==> src/rtl/vga_pkg.sv <==
// Shared definitions for the tile colour path.
// Provides sizing constants, the commit FSM state type, and the mapping from
// a {row[2:0],col[2:0]} tile address to a storage index 0..48, where any
// row >= N_ROWS collapses onto the single background entry.
package vga_pkg;

  localparam int unsigned COLOR_W     = 8;
  localparam int unsigned TILE_ADDR_W = 6;
  localparam int unsigned N_COLS      = 8;
  localparam int unsigned N_ROWS      = 6;
  localparam int unsigned N_TILES     = 48;
  localparam int unsigned BG_INDEX    = 48;
  localparam int unsigned N_ENTRIES   = N_TILES + 1;

  typedef enum logic [1:0] {
    IDLE,
    PENDING,
    COPY
  } state_t;

  // For rows below N_ROWS, row*8+col is exactly the address itself.
  function automatic logic [TILE_ADDR_W-1:0] tile_index(input logic [TILE_ADDR_W-1:0] addr);
    if (addr[5:3] >= 3'(N_ROWS)) begin
      return TILE_ADDR_W'(BG_INDEX);
    end
    return addr;
  endfunction

endpackage

==> src/rtl/tile_bank.sv <==
// 49x8 flop-based colour register file.
// Ports:
//   clk, rst          clock, synchronous active-high reset
//   we/waddr/wdata    single write port (index 0..48)
//   raddr/rdata       registered read port, 1-cycle latency, resets to 0
//   cp_addr/cp_data   combinational read used as the copy-back source
// Reset: tile entries 0, background entry BG_RESET.
module tile_bank
  import vga_pkg::*;
#(
  parameter logic [COLOR_W-1:0] BG_RESET = 8'h00
) (
  input  logic                   clk,
  input  logic                   rst,
  input  logic                   we,
  input  logic [TILE_ADDR_W-1:0] waddr,
  input  logic [COLOR_W-1:0]     wdata,
  input  logic [TILE_ADDR_W-1:0] raddr,
  output logic [COLOR_W-1:0]     rdata,
  input  logic [TILE_ADDR_W-1:0] cp_addr,
  output logic [COLOR_W-1:0]     cp_data
);

  logic [COLOR_W-1:0] mem [N_ENTRIES];

  always_ff @(posedge clk) begin
    if (rst) begin
      for (int unsigned i = 0; i < N_ENTRIES; i++) begin
        mem[i[5:0]] <= (i == BG_INDEX) ? BG_RESET : '0;
      end
      rdata <= '0;
    end else begin
      if (we) begin
        mem[waddr] <= wdata;
      end
      rdata <= mem[raddr];
    end
  end

  // The copy engine reads the front bank while the display also reads it, so
  // it needs its own unregistered port.
  always_comb begin
    cp_data = mem[cp_addr];
  end

endmodule

==> src/rtl/tile_color_buffer.sv <==
// Double-buffered tile colour store feeding the VGA output stage.
// Ports:
//   clk, rst        pixel clock, synchronous active-high reset
//   rd_addr/rd_data display read {row,col} -> colour, 1-cycle latency,
//                   rows >= 6 return the background colour
//   frame_start     frame boundary pulse; the only point a bank swap happens
//   wr_valid/wr_ready/wr_addr/wr_data
//                   host write into the back bank, accepted only in IDLE
//   commit_req      request to publish the back bank at the next frame_start
//   commit_busy     high while a commit is pending or copying back
// After a swap, the new front bank is copied into the new back bank one entry
// per cycle so the host continues editing from the displayed image.
module tile_color_buffer
  import vga_pkg::*;
#(
  parameter logic [COLOR_W-1:0] BG_RESET = 8'h00
) (
  input  logic                   clk,
  input  logic                   rst,
  input  logic [TILE_ADDR_W-1:0] rd_addr,
  output logic [COLOR_W-1:0]     rd_data,
  input  logic                   frame_start,
  input  logic                   wr_valid,
  output logic                   wr_ready,
  input  logic [TILE_ADDR_W-1:0] wr_addr,
  input  logic [COLOR_W-1:0]     wr_data,
  input  logic                   commit_req,
  output logic                   commit_busy
);

  state_t                 state, state_nxt;
  logic                   front_sel;
  logic                   sel_q;
  logic                   swap;
  logic [TILE_ADDR_W-1:0] idx;

  logic                   back_we;
  logic [TILE_ADDR_W-1:0] back_addr;
  logic [COLOR_W-1:0]     back_data;
  logic [TILE_ADDR_W-1:0] rd_index;
  logic [COLOR_W-1:0]     b0_rdata, b1_rdata;
  logic [COLOR_W-1:0]     b0_cp, b1_cp;
  logic [COLOR_W-1:0]     front_cp;

  always_ff @(posedge clk) begin
    if (rst) begin
      state     <= IDLE;
      front_sel <= 1'b0;
      sel_q     <= 1'b0;
      idx       <= '0;
    end else begin
      state <= state_nxt;
      // sel_q tracks which bank produced the registered read, so the read in
      // the swap cycle still comes from the old front bank.
      sel_q <= front_sel;
      if (swap) begin
        front_sel <= ~front_sel;
      end
      if (state == PENDING) begin
        idx <= '0;
      end else if (state == COPY && idx != TILE_ADDR_W'(BG_INDEX)) begin
        idx <= idx + 1'b1;
      end
    end
  end

  always_comb begin
    state_nxt   = state;
    wr_ready    = 1'b0;
    commit_busy = 1'b0;
    swap        = 1'b0;
    case (state)
      IDLE: begin
        wr_ready = 1'b1;
        if (commit_req) begin
          state_nxt = PENDING;
        end
      end
      PENDING: begin
        commit_busy = 1'b1;
        if (frame_start) begin
          swap      = 1'b1;
          state_nxt = COPY;
        end
      end
      COPY: begin
        commit_busy = 1'b1;
        if (idx == TILE_ADDR_W'(BG_INDEX)) begin
          state_nxt = IDLE;
        end
      end
      default: state_nxt = IDLE;
    endcase
  end

  // Back bank write source: host in IDLE, copy engine in COPY.
  always_comb begin
    front_cp  = front_sel ? b1_cp : b0_cp;
    back_we   = (state == IDLE && wr_valid) || (state == COPY);
    back_addr = (state == COPY) ? idx : tile_index(wr_addr);
    back_data = (state == COPY) ? front_cp : wr_data;
    rd_index  = tile_index(rd_addr);
    rd_data   = sel_q ? b1_rdata : b0_rdata;
  end

  tile_bank #(.BG_RESET(BG_RESET)) u_bank0 (
    .clk     (clk),
    .rst     (rst),
    .we      (back_we & front_sel),
    .waddr   (back_addr),
    .wdata   (back_data),
    .raddr   (rd_index),
    .rdata   (b0_rdata),
    .cp_addr (idx),
    .cp_data (b0_cp)
  );

  tile_bank #(.BG_RESET(BG_RESET)) u_bank1 (
    .clk     (clk),
    .rst     (rst),
    .we      (back_we & ~front_sel),
    .waddr   (back_addr),
    .wdata   (back_data),
    .raddr   (rd_index),
    .rdata   (b1_rdata),
    .cp_addr (idx),
    .cp_data (b1_cp)
  );

endmodule
==> config.mk <==
export PLATFORM = ihp-sg13g2
export DESIGN_NAME = tile_color_buffer
export DESIGN_NICKNAME = d
export VERILOG_FILES = /design/src/rtl/vga_pkg.sv /design/src/rtl/tile_bank.sv /design/src/rtl/tile_color_buffer.sv
export SDC_FILE = /design/constraint.sdc
export NUM_CORES = 2
export LEC_CHECK = 0
export BUFFER_PORTS_ARGS = -buffer_cell sg13g2_buf_2
export CAP_MARGIN = 40
export CORE_MARGIN = 30
export CORE_UTILIZATION = 35
export CTS_CLUSTER_DIAMETER = 80
export CTS_CLUSTER_SIZE = 6
export DETAILED_ROUTE_END_ITERATION = 10
export PLACE_DENSITY = 0.51
export SLEW_MARGIN = 10
export SYNTH_ARGS = -nofsm -noshare
export SYNTH_HDL_FRONTEND = slang
export SYNTH_HIERARCHICAL = 1
export SYNTH_SLANG_ARGS = --single-unit
==> constraint.sdc <==
create_clock -name clk -period 6.8 [get_ports clk]
set_clock_uncertainty 0.2 [all_clocks]
set_input_delay 0.34 -clock clk [delete_from_list [all_inputs] [get_ports clk]]
set_output_delay 0.34 -clock clk [all_outputs]
set_load 0.01 [all_outputs]
Word-level counts from Yosys, hierarchy flattened
Memory sizes are Yosys's and may differ from the RTL's. A register that Yosys moved wholly into a read port is not among the register bits.
Index checks and enable logic that the tools add are counted.
Operators by class
  bitwise operators: 3
  eq/ne operators: 7
  muxes and demuxes: 36
  magnitude comparators: 2
  reduce and logical (&&, ||, !) cells: 9
  add/subtract/negate cells: 1
Operators with widths (count)
  $mux W6: 11
  $mux W8: 5
  $mux W1: 16
  $reduce_or A8 Y1: 2
  $add A6 B1 Y6 const B: 1
  $eq A6 B6 Y1 const B: 1
  $ge A3 B3 Y1 const B: 2
  $mux W2: 3
  $ne A2 B2 Y1 const B: 3
  $ne A6 B6 Y1 const B: 1
  $pmux W2 S3: 1
  $reduce_or A2 Y1: 2
  $reduce_and A3 Y1: 1
  $and A1 B1 Y1: 2
  $eq A2 B1 Y1 const B: 1
  $eq A2 B2 Y1 const B: 1
  $logic_and A1 B1 Y1: 2
  $logic_not A2 Y1: 1
  $logic_or A1 B1 Y1: 1
  $not A1 Y1: 1
Storage, ports and cells
  bits in writable memories: 784
  register bits: 10
  memories: 2
  output and inout port bits: 10
  logic and storage cells: 64
Memory list
  u_bank0.mem: depth 49, width 8, read ports 2, clocked after memory_dff 2, wr ports 49, RTL line tile_bank.sv:24  | logic [COLOR_W-1:0] mem [N_ENTRIES];
  u_bank1.mem: depth 49, width 8, read ports 2, clocked after memory_dff 2, wr ports 49, RTL line tile_bank.sv:24

Depth between registers and ports, before layout
  depth after elaboration: 9
  mapped depth: 16

Modules after synthesis
The synthesis kept the hierarchy.
By module, submodules not included
  tile_bank (u_bank1): area each 56653.7 um2, cells an instance 2633, times used 1
  tile_bank (u_bank0): area each 55946.8 um2, cells an instance 2259, times used 1
  tile_color_buffer: area each 1696.5 um2, cells an instance 125, times used 1

Worst setup path after synthesis
OpenSTA, ideal clock, no wires.
  kind: reg2reg
  from: register idx[2]
  to: memory u_bank1.mem[49][1]
  data required time: 6.478 ns
  arrival time: 1.818 ns
  stages on the path, launching flop included: 14
  buffers on the path: 5
  slack: 4.660 ns
  clock period less this slack: 2.140 ns
  cells stage by stage: dfrbpq_1 buf_4 buf_8 buf_4 mux4_1 mux4_1 a22oi_1 nand2_1 and2_1 a21oi_1 a21oi_1 buf_1 buf_1 mux2_1
RTL lines
  start: declaration: RTL line tile_color_buffer.sv:35  | logic [TILE_ADDR_W-1:0] idx;
  start signal: assignment: RTL line tile_color_buffer.sv:62  | idx <= idx + 1'b1;
  end: declaration: RTL line tile_bank.sv:24

==> reports/qor.yml <==
status: "finished with violations"
violations: "fanout limit"
post-route-drc-count: 0
slowest_delay_ns: 0.53
p_leak_uw: 13.1
tapCellCount: 0
final_cell_mix: "dfrbpq_1 (1,050), tiehi (1,050), mux2_1 (780)"
rows: 151
drt_iter0_markers: 2159
ys_seq_elements: 1050
path_cells: "buf_1, buf_1, buf_1, buf_1, buf_1, mux4_1, mux4_1, nor2_1, nor4_1, a21oi_1, a21oi_1, buf_1, buf_1, buf_1, buf_1, mux2_1"
synth.avg_cell_area_um2: 22.8
initial_core_util: 0.351
wirelength_um: 273000
report.final.slew_viol_count: 0
tns_ns: 0
h-tree-depth: 5
port_buffers: 34
synth_area_um2: 114000
clk_pin_slew_ns: 0.02
hpwlAfterDp_um: 204000
die_h_um: 631
dpl_worst_slack_ns: 2.04
die_w_um: 631
hold_viol: 0
cts_tree: "built"
cts-root-buf: "buf_16"
cp_max_fo: 8
drive_gt1_frac: 0.0503
io_pins: 35
crit_type: "reg2reg"
clock.fmax_mhz: 213
clk_latency_ns: 0.45
clock_power_share: 0.440
cpMostUsedCell: "buf_1"
crit_arrival_ns: 4.82
setup_viol: 0
grt_pass1_wl_um: 386000
yosys_warnings: 5
cts-resized-gates: 0
grt_remaining_overflow: 0
seq_power_share: 0.503
finalPower_uw: 17000
critPathLaunchType: "register"
synth_cell_type_count: 37
gp_congestion: 0.466
ys_top_cells_by_area: "dfrbpq_1 (45%), mux4_1 (20%), mux2_1 (12%)"
postPlaceCellArea_um2: 118000
post-route-period-util: 0.692
reg2reg_depth: 16
vias_per_cell: 6.51
hold_class: "reg2reg"
switching_share: 0.169
synth_ff_type: "dfrbpq_1"
final_area_um2: 129000
power_density_nw_per_um2: 131
vdd_drop_max_v: 0.00582
grtUsageTotal: 0.0865
yosys.area.top_type: "dfrbpq_1"
yosysTopAreaCellShare: 0.450
setup_ws_ns: 2.09
end_kind: "register"
crit_required_ns: 6.92
core_um2: 326000
p_int_uw: 14100
postCtsSetupRepairBufs: 0
comb_power_share: 0.057
fill_cells: 19388
grt_pass1_vias: 44138
area_delta_synth_final_pct: 13.1
clock_path_buffers: 4
design.die.area_um2: 399000
diodes: 0
crit_slowest_cell: "dfrbpq_1"
antenna_found_initial: 0
via_count: 41532
ff2ff_setup_slack_ns: 2.09
final_nets: 6386
cts_buffers: 227
ys_seq_area_frac: 0.450
clock-sinks: 1050
grt_max_degree: 17
rsz0062_at_grt: "no"
slew_headroom: 0.555
synthCells: 5017
hold-path-cell-count: 2
postRouteAntennaNets: 0
dr.pass1.iters: 5
drv_cap: 0
finalCriticalPeriod_ns: 4.71
netSwitchingPower_uw: 2860
worst_pin_slew_ns: 1.12
fanout_violations: 1
wl_per_cell_um: 42.8
final cells by class:
class                      count  area (um^2)  share of cell area
timing repair buffer         669         4970              0.0385
clock buffer                 241        10900              0.0846
sequential                  1050        51400               0.398
inverter                      22          131             0.00101
multi-input combinational   3341        54100               0.418
tie                         1050         7620              0.0590
clock inverter                 9         65.3            0.000505
kinds of logic (layout without fill, tap and decap cells):
logic type                after synthesis  in the layout  synth area share
buffers and inverters                 623            941            0.0765
muxes                                1378           1378             0.323
and+or+nand+nor                      1509           1509             0.113
AOI/OAI and AO/OA                     452            452            0.0372
xor gates and xnor gates                2              2          0.000254
other                                   3           1050          0.000190
DFF                                  1050           1050             0.450
per-layer routing:
metal,GRT usage,vias to the layer above,wire (um)
Metal1,-,21123,-
Metal2,0.199,19674,138000
Metal3,0.148,719,127000
Metal4,0.00280,16,7730
Metal5,0.000269,-,320
cell usage after synthesis (13+ instances only):
library cell  count
dfrbpq_1       1050
mux2_1          780
mux4_1          597
nor2b_1         487
nand2_1         364
o21ai_1         357
nand2b_1        349
buf_1           208
buf_8           180
nor2_1          163
buf_4           131
buf_2            76
a21oi_1          43
nor3_1           33
a22oi_1          30
and2_1           24
or2_1            22
inv_1            18
nand3_1          18
a221oi_1         13
power groups by stage:
stage | Combinational (uW) | Clock [uW] | Sequential, uW
detailed placement | 955 | 0 | 8610
global placement | 955 | 0 | 8610
global route | 1040 | 7770 | 8550
CTS | 960 | 7510 | 8540
finish | 964 | 7470 | 8540
floorplan | 750 | 0 | 8580
what timing repair did:
action,4_1_cts,5_1_grt
hold buffers,3,0
endpoints found under the setup margin,0,0
endpoints found under the hold margin,4,0
worst max-delay path: cells and delay by family, from the launching register on:
kind,cells,cell delay (ns)
buffers and inverters,9,2.48
DFF,1,0.53
muxes,3,0.51
AOI/OAI and AO/OA,2,0.47
and+or+nand+nor,2,0.37
per-stage QoR:
stage | cells | util | hold WS [ns]
detailed placement | 6129 | 0.363 | 0.104
global placement | 6129 | 0.363 | 0.0989
global route | 6382 | 0.396 | 0.0766
floorplan | 6064 | - | 0.0863
finish | 6382 | 0.396 | 0.107
CTS | 6382 | 0.396 | 0.0498
flip-flops by register name, summed over array words and instances (netlist names):
| signal | cells |
|---|---|
| sel_q | 1 |
| state | 2 |
| u_bank1/mem | 512 |
| front_sel | 1 |
| idx | 6 |
| u_bank1/rdata | 8 |
| u_bank0/rdata | 8 |
| u_bank0/mem | 512 |
path summary, 6_finish.rpt:
path / startpoint / to
setup / recovery: idx[0] / u_bank1/mem[62][1]
hold / removal: u_bank1/mem[6][5] / u_bank1/mem[6][5]
setup reg to reg: idx[0] / u_bank1/mem[62][1]
hold reg to reg: u_bank1/mem[6][5] / u_bank1/mem[6][5]
No activity file was read; power rests on OpenSTA's default activity.
